$ cat config.mk
export PLATFORM = ihp-sg13g2
export DESIGN_NAME = vp_pattern_gen_flat
export DESIGN_NICKNAME = d
export VERILOG_FILES = /design/src/rtl/vp_pattern_gen_if.sv /design/src/rtl/vp_pattern_gen.sv /design/src/flat_wrapper.sv
export SDC_FILE = /design/constraint.sdc
export NUM_CORES = 1
export LEC_CHECK = 0
export BUFFER_PORTS_ARGS = -buffer_cell sg13g2_buf_2
export CORE_UTILIZATION = 50
export CTS_BUF_LIST = sg13g2_buf_8 sg13g2_buf_16
export CTS_CLUSTER_DIAMETER = 40
export DETAILED_ROUTE_END_ITERATION = 6
export HOLD_SLACK_MARGIN = 0.06
export PLACE_DENSITY = 0.77
export SLEW_MARGIN = 15
export SYNTH_ARGS = -nofsm -noshare
export SYNTH_HDL_FRONTEND = slang
export SYNTH_SLANG_ARGS = --single-unit
$ cat constraint.sdc
create_clock -name clk -period 1.3 [get_ports clk]
set_clock_uncertainty 0.2 [all_clocks]
set_input_delay 0.065 -clock clk [delete_from_list [all_inputs] [get_ports clk]]
set_output_delay 0.065 -clock clk [all_outputs]
set_load 0.005 [all_outputs]
$ cat src/rtl/vp_pattern_gen_if.sv
// Raw video stream bundle: run control and pattern select in, timing/pixel stream and status out.
// The master side is the pattern generator; the slave side is the stream consumer.
interface vp_pattern_gen_if;
    logic        en;
    logic [1:0]  pattern;
    logic        de_out;
    logic        h_sync_out;
    logic        v_sync_out;
    logic [23:0] pixel_out;
    logic        frame_start;
    logic        busy;

    modport master (
        input  en,
        input  pattern,
        output de_out,
        output h_sync_out,
        output v_sync_out,
        output pixel_out,
        output frame_start,
        output busy
    );

    modport slave (
        output en,
        output pattern,
        input  de_out,
        input  h_sync_out,
        input  v_sync_out,
        input  pixel_out,
        input  frame_start,
        input  busy
    );
endinterface

$ cat src/rtl/vp_pattern_gen.sv
// Self-timed video source: programmable raster timing, four test patterns and
// frame-aligned start/stop. All stream outputs are registered one clock after decode.
module vp_pattern_gen #(
    parameter int H_ACTIVE = 64,
    parameter int H_FP     = 4,
    parameter int H_SYNC   = 8,
    parameter int H_BP     = 4,
    parameter int V_ACTIVE = 48,
    parameter int V_FP     = 2,
    parameter int V_SYNC   = 2,
    parameter int V_BP     = 2,
    parameter bit SYNC_POL = 1'b1
) (
    input  logic             clk,
    input  logic             rst,
    vp_pattern_gen_if.master vid
);
    localparam int H_TOTAL = H_ACTIVE + H_FP + H_SYNC + H_BP;
    localparam int V_TOTAL = V_ACTIVE + V_FP + V_SYNC + V_BP;
    localparam int HW      = $clog2(H_TOTAL);
    localparam int VW      = $clog2(V_TOTAL);
    localparam int BAR_W   = H_ACTIVE / 8;
    localparam int HS_BEG  = H_ACTIVE + H_FP;
    localparam int HS_END  = H_ACTIVE + H_FP + H_SYNC;
    localparam int VS_BEG  = V_ACTIVE + V_FP;
    localparam int VS_END  = V_ACTIVE + V_FP + V_SYNC;

    localparam logic [HW-1:0] H_LAST = HW'(H_TOTAL - 1);
    localparam logic [VW-1:0] V_LAST = VW'(V_TOTAL - 1);

    typedef enum logic [1:0] {
        S_IDLE  = 2'd0,
        S_RUN   = 2'd1,
        S_DRAIN = 2'd2
    } state_t;

    state_t          r_state;
    logic [HW-1:0]   r_hcnt;
    logic [VW-1:0]   r_vcnt;
    logic [1:0]      r_pat_q;
    logic            r_de;
    logic            r_hs;
    logic            r_vs;
    logic [23:0]     r_pix;
    logic            r_fs;
    logic            r_busy;

    logic [31:0]     w_h32;
    logic [31:0]     w_v32;
    logic            w_de;
    logic            w_hs_act;
    logic            w_vs_act;
    logic            w_last;
    logic            w_origin;
    logic [2:0]      w_bar_idx;
    logic [2:0]      w_chan_off;
    logic [23:0]     w_bar_rgb;
    logic [23:0]     w_pix;

    assign w_h32    = 32'(r_hcnt);
    assign w_v32    = 32'(r_vcnt);
    assign w_de     = (w_h32 < H_ACTIVE) && (w_v32 < V_ACTIVE);
    assign w_hs_act = (w_h32 >= HS_BEG) && (w_h32 < HS_END);
    assign w_vs_act = (w_v32 >= VS_BEG) && (w_v32 < VS_END);
    assign w_last   = (r_hcnt == H_LAST) && (r_vcnt == V_LAST);
    assign w_origin = (r_hcnt == '0) && (r_vcnt == '0);

    // Bar order W,Y,C,G,M,R,B,K: R is off when idx[1], G when idx[2], B when idx[0].
    assign w_bar_idx  = 3'(w_h32 / BAR_W);
    assign w_chan_off = {w_bar_idx[1], w_bar_idx[2], w_bar_idx[0]};

    generate
        for (genvar gi = 0; gi < 3; gi++) begin : g_bar_chan
            assign w_bar_rgb[gi*8 +: 8] = {8{~w_chan_off[gi]}};
        end
    endgenerate

    always_comb begin
        w_pix = 24'h000000;
        case (r_pat_q)
            2'd0:    w_pix = w_bar_rgb;
            2'd1:    w_pix = {3{w_h32[7:0]}};
            2'd2:    w_pix = (w_h32[3] ^ w_v32[3]) ? 24'hFFFFFF : 24'h000000;
            default: w_pix = 24'hFF0000;
        endcase
    end

    always_ff @(posedge clk or posedge rst) begin
        if (rst) begin
            r_state <= S_IDLE;
            r_hcnt  <= '0;
            r_vcnt  <= '0;
            r_pat_q <= 2'd0;
            r_de    <= 1'b0;
            r_hs    <= ~SYNC_POL;
            r_vs    <= ~SYNC_POL;
            r_pix   <= 24'h000000;
            r_fs    <= 1'b0;
            r_busy  <= 1'b0;
        end else begin
            case (r_state)
                S_IDLE: begin
                    r_hcnt <= '0;
                    r_vcnt <= '0;
                    r_de   <= 1'b0;
                    r_hs   <= ~SYNC_POL;
                    r_vs   <= ~SYNC_POL;
                    r_pix  <= 24'h000000;
                    r_fs   <= 1'b0;
                    r_busy <= vid.en;
                    if (vid.en) begin
                        r_pat_q <= vid.pattern;
                        r_state <= S_RUN;
                    end
                end
                S_RUN, S_DRAIN: begin
                    r_de   <= w_de;
                    r_hs   <= w_hs_act ? SYNC_POL : ~SYNC_POL;
                    r_vs   <= w_vs_act ? SYNC_POL : ~SYNC_POL;
                    r_pix  <= w_de ? w_pix : 24'h000000;
                    r_fs   <= w_origin;
                    // Stays high through the last frame cycle; drops the edge after.
                    r_busy <= 1'b1;
                    if (w_last) begin
                        r_hcnt <= '0;
                        r_vcnt <= '0;
                        if ((r_state == S_RUN) && vid.en) begin
                            r_pat_q <= vid.pattern;
                        end else begin
                            r_state <= S_IDLE;
                        end
                    end else begin
                        if (r_hcnt == H_LAST) begin
                            r_hcnt <= '0;
                            r_vcnt <= r_vcnt + VW'(1);
                        end else begin
                            r_hcnt <= r_hcnt + HW'(1);
                        end
                        if ((r_state == S_RUN) && !vid.en) begin
                            r_state <= S_DRAIN;
                        end
                    end
                end
                default: begin
                    r_state <= S_IDLE;
                    r_hcnt  <= '0;
                    r_vcnt  <= '0;
                end
            endcase
        end
    end

    assign vid.de_out      = r_de;
    assign vid.h_sync_out  = r_hs;
    assign vid.v_sync_out  = r_vs;
    assign vid.pixel_out   = r_pix;
    assign vid.frame_start = r_fs;
    assign vid.busy        = r_busy;
endmodule

$ cat src/flat_wrapper.sv
// flat-port wrapper written by rule: the top's interface ports become plain ports
module vp_pattern_gen_flat 
#(
    parameter int H_ACTIVE = 64,
    parameter int H_FP     = 4,
    parameter int H_SYNC   = 8,
    parameter int H_BP     = 4,
    parameter int V_ACTIVE = 48,
    parameter int V_FP     = 2,
    parameter int V_SYNC   = 2,
    parameter int V_BP     = 2,
    parameter bit SYNC_POL = 1'b1
)
  (clk, rst, vid_en, vid_pattern, vid_de_out, vid_h_sync_out, vid_v_sync_out, vid_pixel_out, vid_frame_start, vid_busy);
  vp_pattern_gen_if vid_i ();
  input  logic clk;
  input  logic rst;
  input wire logic [$bits(vid_i.en)-1:0] vid_en;
  input wire logic [$bits(vid_i.pattern)-1:0] vid_pattern;
  output wire logic [$bits(vid_i.de_out)-1:0] vid_de_out;
  output wire logic [$bits(vid_i.h_sync_out)-1:0] vid_h_sync_out;
  output wire logic [$bits(vid_i.v_sync_out)-1:0] vid_v_sync_out;
  output wire logic [$bits(vid_i.pixel_out)-1:0] vid_pixel_out;
  output wire logic [$bits(vid_i.frame_start)-1:0] vid_frame_start;
  output wire logic [$bits(vid_i.busy)-1:0] vid_busy;
  assign vid_i.en = vid_en;
  assign vid_i.pattern = vid_pattern;
  assign vid_de_out = vid_i.de_out;
  assign vid_h_sync_out = vid_i.h_sync_out;
  assign vid_v_sync_out = vid_i.v_sync_out;
  assign vid_pixel_out = vid_i.pixel_out;
  assign vid_frame_start = vid_i.frame_start;
  assign vid_busy = vid_i.busy;
  vp_pattern_gen #(.H_ACTIVE(H_ACTIVE), .H_FP(H_FP), .H_SYNC(H_SYNC), .H_BP(H_BP), .V_ACTIVE(V_ACTIVE), .V_FP(V_FP), .V_SYNC(V_SYNC), .V_BP(V_BP), .SYNC_POL(SYNC_POL)) u_core (.clk(clk), .rst(rst), .vid(vid_i));
endmodule
==> After elaboration in Yosys (flattened, before gate mapping) <==
Index checks and enable logic that the tools add are counted.
{ "op_classes": {"n_eq_ne": 12, "n_mux": 26, "n_reduce_logical": 16, "shifts": 0, "add_sub_neg": 2, "mul": 0, "div": 0, "bitwise": 4, "n_lt_le_gt_ge": 6} }
{ "op_table": {"columns": ["operator", "n"], "rows": [
  ["one-hot mux 24 bit (3 select lines)", 1],
  ["2-to-1 mux 24 bit", 2],
  ["one-hot mux 24 bit (2 select lines)", 1],
  ["2-to-1 mux 7 bit", 3],
  ["2-to-1 mux 6 bit", 3],
  ["less-than comparator 7 bit, second input constant", 2],
  ["2-to-1 mux 2 bit", 7],
  ["less-than comparator 6 bit, second input constant", 2],
  ["one-hot mux 1 bit (2 select lines)", 5],
  ["one-hot mux 2 bit (2 select lines)", 2],
  ["adder 7 x 1 -> 7 bit, second input constant", 1],
  ["equality test 7 bit, second input constant", 1],
  ["greater-or-equal comparator 7 bit, second input constant", 1],
  ["logical AND 1 bit", 7],
  ["logical NOT 7 bit", 1],
  ["adder 6 x 1 -> 6 bit, second input constant", 1],
  ["equality test 6 bit, second input constant", 1],
  ["greater-or-equal comparator 6 bit, second input constant", 1],
  ["logical NOT 6 bit", 1],
  ["inequality test 3 x 1 -> 1 bit, second input constant", 2],
  ["equality test 2 x 1 -> 1 bit, second input constant", 2],
  ["equality test 2 bit, second input constant", 2],
  ["logical NOT 2 bit", 2],
  ["inequality test 2 x 1 -> 1 bit, second input constant", 2],
  ["10 further kinds", 13]
]} }
{ "word_totals": {"inputBits": 5, "regBits": 46, "mem_bits_rw": 0, "mem_count": 0, "romBits": 0, "latch_bits": 0} }

==> Logic depth before layout (Yosys ltp) <==
Gate-level depths: netlist (run 1).
{ "logic_depth": {"depth_word": 5, "depth_mapped": 6, "depth_no_buf": 4} }

==> Worst setup path after synthesis (run 1) <==
No wires, ideal clock.
{ "synth_timing": {"path_kind": "flip-flop to flip-flop", "startpoint": "register u_core.r_hcnt[3]", "endpoint": "register u_core.r_pat_q[1]", "path_stages_with_launch": 6, "required_ns": 0.981, "period_less_slack_ns": 1.395, "path_slack_ns": -0.095, "n_path_buf": 1, "t_arrival_ns": 1.077, "path_cell_list": "dfrbpq_1 -> buf_16 -> nand4_1 -> nor4_2 -> a22oi_1 -> mux2_1"} }
{ "synth_between": {"elab_chain_cells": 4} }
{ "synth_rtl": {"columns": ["element", "line_no", "source"], "rows": [
  ["start, declared", "vp_pattern_gen.sv:38", "logic [HW-1:0] r_hcnt;"],
  ["start signal, assigned", "vp_pattern_gen.sv:137", "r_hcnt <= r_hcnt + HW'(1);"],
  ["equality test 7 bit", "vp_pattern_gen.sv:65", "assign w_last = (r_hcnt == H_LAST) && (r_vcnt == V_LAST);"],
  ["logical AND 1 bit", "vp_pattern_gen.sv:65", null],
  ["inequality test 2 x 1 -> 1 bit (no source line)", null, null],
  ["AND reduction 4 bit (no source line)", null, null],
  ["end signal, assigned", "vp_pattern_gen.sv:112", "r_pat_q <= vid.pattern;"],
  ["end signal, assigned", "vp_pattern_gen.sv:128", "r_pat_q <= vid.pattern;"],
  ["end, declared", "vp_pattern_gen.sv:40", "logic [1:0] r_pat_q;"]
]} }
No other way between the ends.
A chain may end at the register's enable or synchronous reset.

==> Worst setup path after layout (run 1) <==
{ "layout_timing": {"startpoint": "register u_core.r_hcnt[1]", "endpoint": "register u_core.r_vcnt[1]"} }
{ "layout_between": {"elab_chain_cells": 4, "elab_cells_between_ends": 5} }
{ "layout_rtl": {"columns": ["element", "line_no", "source"], "rows": [
  ["equality test 7 bit (*)", "vp_pattern_gen.sv:65, vp_pattern_gen.sv:133", null],
  ["logical AND 1 bit", "vp_pattern_gen.sv:65", null],
  ["2-to-1 mux 6 bit", "vp_pattern_gen.sv:124", "if (w_last) begin"],
  ["2-to-1 mux 6 bit", "vp_pattern_gen.sv:101", "case (r_state)"],
  ["end signal, assigned", "vp_pattern_gen.sv:135", "r_vcnt <= r_vcnt + VW'(1);"],
  ["end, declared", "vp_pattern_gen.sv:39", "logic [VW-1:0] r_vcnt;"]
]} }
Every way passes the cells marked *; elsewhere a longest branch is shown, timed or not.

==> reports/metrics.cfg, run 1 <==
[setup_path]
rr_endpoint=u_core.r_vcnt[1]
crit_type=reg -> reg
slowest_delay_ns=0.20
crit_path_cell_trace=nand4_1, nor4_2, buf_4, buf_1, o21ai_1, mux2_1
r2r_cells=6
end_kind=flip-flop
crit_slowest_cell=nand4_1
r2r-start=u_core.r_hcnt[1]
worst_setup_path_start_kind=flip-flop
cp.required_ns=1.16
cp_max_fo=8
cp_data_arrival_time_ns=1.18
rrSetupSlack_ns=-0.03

[synthesis]
synthTopCellsByCount=nand2_1, dfrbpq_1, nand3_1
synthCells=212
synthTopCellsByArea=dfrbpq_1, nand2_1, nand3_1
synth.distinct_cells=26
yosys.area.top_type=dfrbpq_1
yosysMostFrequentCell=nand2_1
synth_flop_cell=dfrbpq_1
post-synth-top-area-fraction_pct=57.0
synth_seq_cells=43
syn_area_per_cell_sq_um=17.4
ys_warn_count=1
synth_nets=217
ys_seq_area_share_pct=57.0
syn_area_sq_um=3700

[layout]
drive_gt1_share_pct=21.0
syn_to_final_growth_pct=22.7
finalNetCount=295
finalCoreUtilization_pct=63.8
num_antenna_cells=0
final_area_sq_um=4530

[timing]
max_freq_mhz=754
drv_fanout=0
setup_viol=3
max_slew_margin_pct=86.6
hold_viol=0
hold_ws_ns=0.0805
timing.final.max_slew_violations=0
min_period_ns=1.33
tns_ns=-0.0445
rsz0062_at_grt=true
worst_slack_ns=-0.0269
timing.final.crit_share_pct=102
worstMarginPinSlew_ns=0.336

[place]
dpl_cell_area_sq_um=4150
port-buffer-count=33
pre_cts_ws_ns=-0.0144
dp_hpwl_um=5110
gp_congestion=0.436

[run_status]
outcome=finished with violations
violations=setup timing

[clocking]
cts.sinks=43
htreeDepth=3
root_buffer=buf_8
cts.clk_slew.worst_paths_ns=0.03
cts_buffers=9
clock_tree.buffer_depth=2
cts_tree=done
clock_latency_ns=0.17

[drt]
firstDrtPassIters=4
drc_errors=0
drt.antenna.violating_nets=0
wirelength_um=6720
num_vias=1727
metal4_length_um=178
wl_metal3_um=2800
routedWlPerCell_um=22.8
wl_metal2_um=3750
routed_via_density=5.85
drt_iter0_markers=129

[hold_path]
hp-class=in -> async

[pwr]
vdd_drop_max_v=0.00777
power_leakage_nw=193
powerDensity_nw_per_um2=952

[flow_run]
maxCapViolCount=0

[die]
rows=22
die_x_um=121
die_area_sq_um=14600
fp.coreArea_sq_um=7110
initial_core_util_pct=52.0
die_height_um=121
taps=0
io_pins=34

[global_route]
grt_pass1_wl_um=10700
grt_max_degree=9
grt_util_all_layers_pct=6.53
first_global_vias=1778
antenna_found_initial=0
overflow=0

==> per-stage QoR <==
stage / instances / power, mW
after floorplan: 212 / 2.98
after CTS: 288 / 4.29
after detailed placement: 267 / 3.42
final: 295 / 4.32
after global placement: 267 / 3.39
after global routing: 295 / 4.53
==> power breakdown <==
part	internal [mW]	switching (mW)
clock	0.525	0.343
combinational	0.464	0.505
sequential	2.33	0.145
total	3.32	0.993
==> what timing repair did <==
action,CTS,global route
pin swaps,2,6
hold buffers,3,0
hold endpoints to repair,5,0
resized for setup,2,8
setup endpoints to repair,5,29
setup buffers,2,7
==> worst max path at each step <==
stage	startpoint	endpoint	slack (ns)	cells past startpoint
after CTS	u_core.r_hcnt[0]	u_core.r_vcnt[5]	0.01	6
after floorplan	u_core.r_hcnt[3]	u_core.r_pat_q[1]	-0.09	5
after detailed placement	u_core.r_hcnt[0]	u_core.r_vcnt[5]	-0.01	6
after global placement	u_core.r_hcnt[0]	u_core.r_vcnt[5]	0.07	6
after global routing	u_core.r_hcnt[1]	u_core.r_vcnt[1]	-0.06	6
final	u_core.r_hcnt[1]	u_core.r_vcnt[1]	-0.03	6
==> cell type report <==
| type | count | area (sq um) |
|---|---|---|
| Inverter | 6 | 32.7 |
| Multi-Input combinational cell | 149 | 1420 |
| Clock buffer | 9 | 212 |
| Fill cell | 341 | 2570 |
| Timing Repair Buffer | 81 | 713 |
| Clock inverter | 7 | 38.1 |
| Sequential cell | 43 | 2120 |
==> state kept, by name, summed over array words and instances (netlist names) <==
register	cells
u_core.vid.frame_start	1
u_core.r_vcnt	6
u_core.r_hcnt	7
u_core.vid.de_out	1
u_core.r_pat_q	2
u_core.vid.v_sync_out	1
u_core.r_state	2
u_core.vid.pixel_out	21
u_core.vid.busy	1
u_core.vid.h_sync_out	1
==> layout by cell type (no fill, tap or decap), drive strengths merged, types with 4 or more instances in the layout <==
cell type	instances
a21oi	9
buf	87
dfrbpq	43
inv	13
mux2	5
nand2	44
nand3	23
nand4	4
nor2	17
o21ai	11
or3	4
xnor2	6
xor2	5
==> routing by layer <==
metal / track usage (%) / part of all wire (%) / vias to the layer above
Metal2: 17.0 / 56 / 778
Metal3: 9.69 / 42 / 37
Metal4: 0.327 / 2.6 / 0
Metal1: - / - / 912
Metal5: 0 / 0 / -
==> worst max-delay path: cells and delay by family (launching register included) <==
kind | cells | cell delay (ns)
AOI/OAI and AO/OA | 1 | 0.08
and+or+nand+nor | 2 | 0.36
muxes | 1 | 0.15
buffers and inverters | 2 | 0.23
DFF | 1 | 0.19
==> cells by family after synthesis <==
group / synth area share (%)
AO/OA/AOI/OAI: 6.53
XOR/XNOR: 4.32
buffers and inverters: 4.71
flip-flops: 57.0
multiplexers: 2.45
AND/OR/NAND/NOR: 25.0
Power figures use the tool's default switching activity.
==> run 2, diff against run 1 <==
--- a/config.mk
+++ b/config.mk
@@ -10,8 +10,10 @@
 export CTS_BUF_LIST = sg13g2_buf_8 sg13g2_buf_16
 export CTS_CLUSTER_DIAMETER = 40
 export DETAILED_ROUTE_END_ITERATION = 6
+export GPL_TIMING_DRIVEN = 0
 export HOLD_SLACK_MARGIN = 0.06
 export PLACE_DENSITY = 0.77
+export SETUP_SLACK_MARGIN = 0.4
 export SLEW_MARGIN = 15
 export SYNTH_ARGS = -nofsm -noshare
 export SYNTH_HDL_FRONTEND = slang
==> run 2 against run 1 <==
  * Worst setup slack worse by 0.094 ns
  * Flip-flop and latch count stayed put
  * Critical endpoint is now u_core.r_pat_q[0]
  * Combinational power is 37% higher
  * Routed wire length is 14% higher
  * The flow still finishes with violations (setup timing)
  * Via count is 9.0% higher
==> reports/metrics.cfg, run 2 (synthesis results as in run 1) <==
[pwr]
powerDensity_nw_per_um2=955  ; +0.38%
power_leakage_nw=178  ; -8.0%
vdd_drop_max_v=0.00579  ; -26%

[place]
gp_congestion=0.448  ; +2.9%
port-buffer-count=33  ; unchanged
dp_hpwl_um=4780  ; -6.4%

[drt]
firstDrtPassIters=4  ; unchanged
routed_via_density=6.05  ; +3.4%
metal4_length_um=271  ; +52%
num_vias=1883  ; +9.0%
drc_errors=0  ; unchanged
wl_metal2_um=4320  ; +15%
drt.antenna.violating_nets=0  ; unchanged
wirelength_um=7700  ; +14%
routedWlPerCell_um=24.7  ; +8.6%
routed.top_layer=Metal4
drt_iter0_markers=153  ; +19%
wl_metal3_um=3100  ; +11%

[layout]
largest_reg_flops=21  ; unchanged
num_antenna_cells=0  ; unchanged
syn_to_final_growth_pct=33.2
layout_commonest_cell=buf_2
finalNetCount=312  ; +5.8%
drive_gt1_share_pct=30.9  ; +9.9 points
final_cell_mix=buf_2, buf_1, nand2_1, dfrbpq_1, nand3_1

[timing]
hold_ws_ns=0.0845  ; +0.00398 ns
rsz0062_at_grt=true
max_slew_margin_pct=90.1  ; +3.5 points
worst_slack_ns=-0.121  ; -0.0937 ns
tns_ns=-0.339  ; -0.295 ns
timing.final.max_slew_violations=0  ; unchanged
hold_viol=0  ; unchanged
worstMarginPinSlew_ns=0.248  ; -0.0880 ns
setup_viol=7  ; +4
timing.final.crit_share_pct=109  ; +7.2 points
drv_fanout=0  ; unchanged
min_period_ns=1.42  ; +0.0937 ns
max_freq_mhz=704  ; -6.6%

[clocking]
root_buffer=buf_8
clock_latency_ns=0.17  ; about the same
cts.clk_slew.worst_paths_ns=0.03  ; about the same
clock_tree.buffer_depth=2  ; unchanged
cts.sinks=43  ; unchanged
htreeDepth=3  ; unchanged
cts_buffers=9  ; unchanged
cts_tree=done

[die]
die_height_um=121  ; unchanged
io_pins=34  ; unchanged
fp.coreArea_sq_um=7110  ; unchanged
initial_core_util_pct=52.0  ; unchanged
taps=0  ; unchanged
rows=22  ; unchanged
die_area_sq_um=14600  ; unchanged
die_x_um=121  ; unchanged

[setup_path]
end_kind=flip-flop
cp_data_arrival_time_ns=1.26  ; +0.08 ns
cp.required_ns=1.14  ; -0.02 ns
crit_slowest_cell=dfrbpq_2
crit_path_cell_trace=buf_16, nand4_1, nor4_2, buf_4, a22oi_1, mux2_1
cp_top_family=simple AND/OR/NAND/NOR gates
crit_type=reg -> reg
slowest_delay_ns=0.20  ; about the same
cp_num_buf_inv=2  ; unchanged
worst_setup_path_start_kind=flip-flop
cp_max_fo=7  ; -1

[global_route]
grt_max_degree=9  ; unchanged
overflow=0  ; unchanged
grt_pass1_wl_um=11700  ; +9.0%
first_global_vias=1864  ; +4.8%
grt_util_all_layers_pct=7.14  ; +0.61 points
antenna_found_initial=0  ; unchanged

[hold_path]
hp-class=reg -> reg

[run_status]
outcome=finished with violations
violations=setup timing

[flow_run]
maxCapViolCount=0  ; unchanged

[run 2: power by group]
group	internal [mW]	switching [mW]	total, mW
Sequential	2.34	0.174	2.51
Clock	0.522	0.335	0.857
Combinational	0.720	0.614	1.33
[run 2: worst reg2reg max path: cells and delay by family (launching register included)]
family	cells	stage delay, ns
simple gates	2	0.32
buf+inv	2	0.24
flops	1	0.20
mux	1	0.19
compound gates	1	0.14
[run 2: through the flow]
stage          std cells  setup WS, ns  cell area [sq um]  utilization [%]  total power [mW]
3_3_place_gp         245        -0.322               4050             57.0              3.42
2_1_floorplan        212       -0.0934               3750                -              3.02
4_1_cts              306        0.0133               4810             67.7              4.60
3_5_place_dp         256        -0.248               4130             58.1              3.46
5_1_grt              311        -0.182               4920             69.3              4.93
6_report             311        -0.121               4920             69.3              4.70
[run 2: layout make-up]
class | count | area [sq um]
multi-input cells | 149 | 1520
flip-flops and latches | 43 | 2120
plain buffers | 14 | 234
clock inverters | 6 | 32.7
fillers | 317 | 2180
repair buffers | 84 | 771
clock buffers | 9 | 212
inverters | 6 | 34.5
[run 2: worst paths after layout]
path                                       startpoint                      end  slack, ns  cells past startpoint
worst max-delay path                 u_core.r_hcnt[3]        u_core.r_pat_q[0]      -0.12                      6
worst min-delay path            u_core.vid.h_sync_out    u_core.vid.h_sync_out       0.08                      2
worst max register to register       u_core.r_hcnt[3]        u_core.r_pat_q[0]      -0.12                      6
worst min register to register  u_core.vid.h_sync_out    u_core.vid.h_sync_out       0.08                      2
max in group asynchronous                         rst         u_core.r_vcnt[2]       0.52                      4
min in group asynchronous                         rst  u_core.vid.pixel_out[2]       0.22                      4
[run 2: layer usage]
metal | up-vias | GRT usage, %
Metal1 | 949 | -
Metal2 | 872 | 19.6
Metal3 | 62 | 10.1
Metal4 | 0 | 0.0327
Metal5 | - | 0
[run 2: what timing repair did]
item | 4_1_cts | 5_1_grt
pin swaps | 24 | 15
hold buffers | 3 | 0
gates resized for setup | 37 | 14
setup buffers | 32 | 5
endpoints found under the setup margin | 42 | 42
endpoints found under the hold margin | 5 | 0
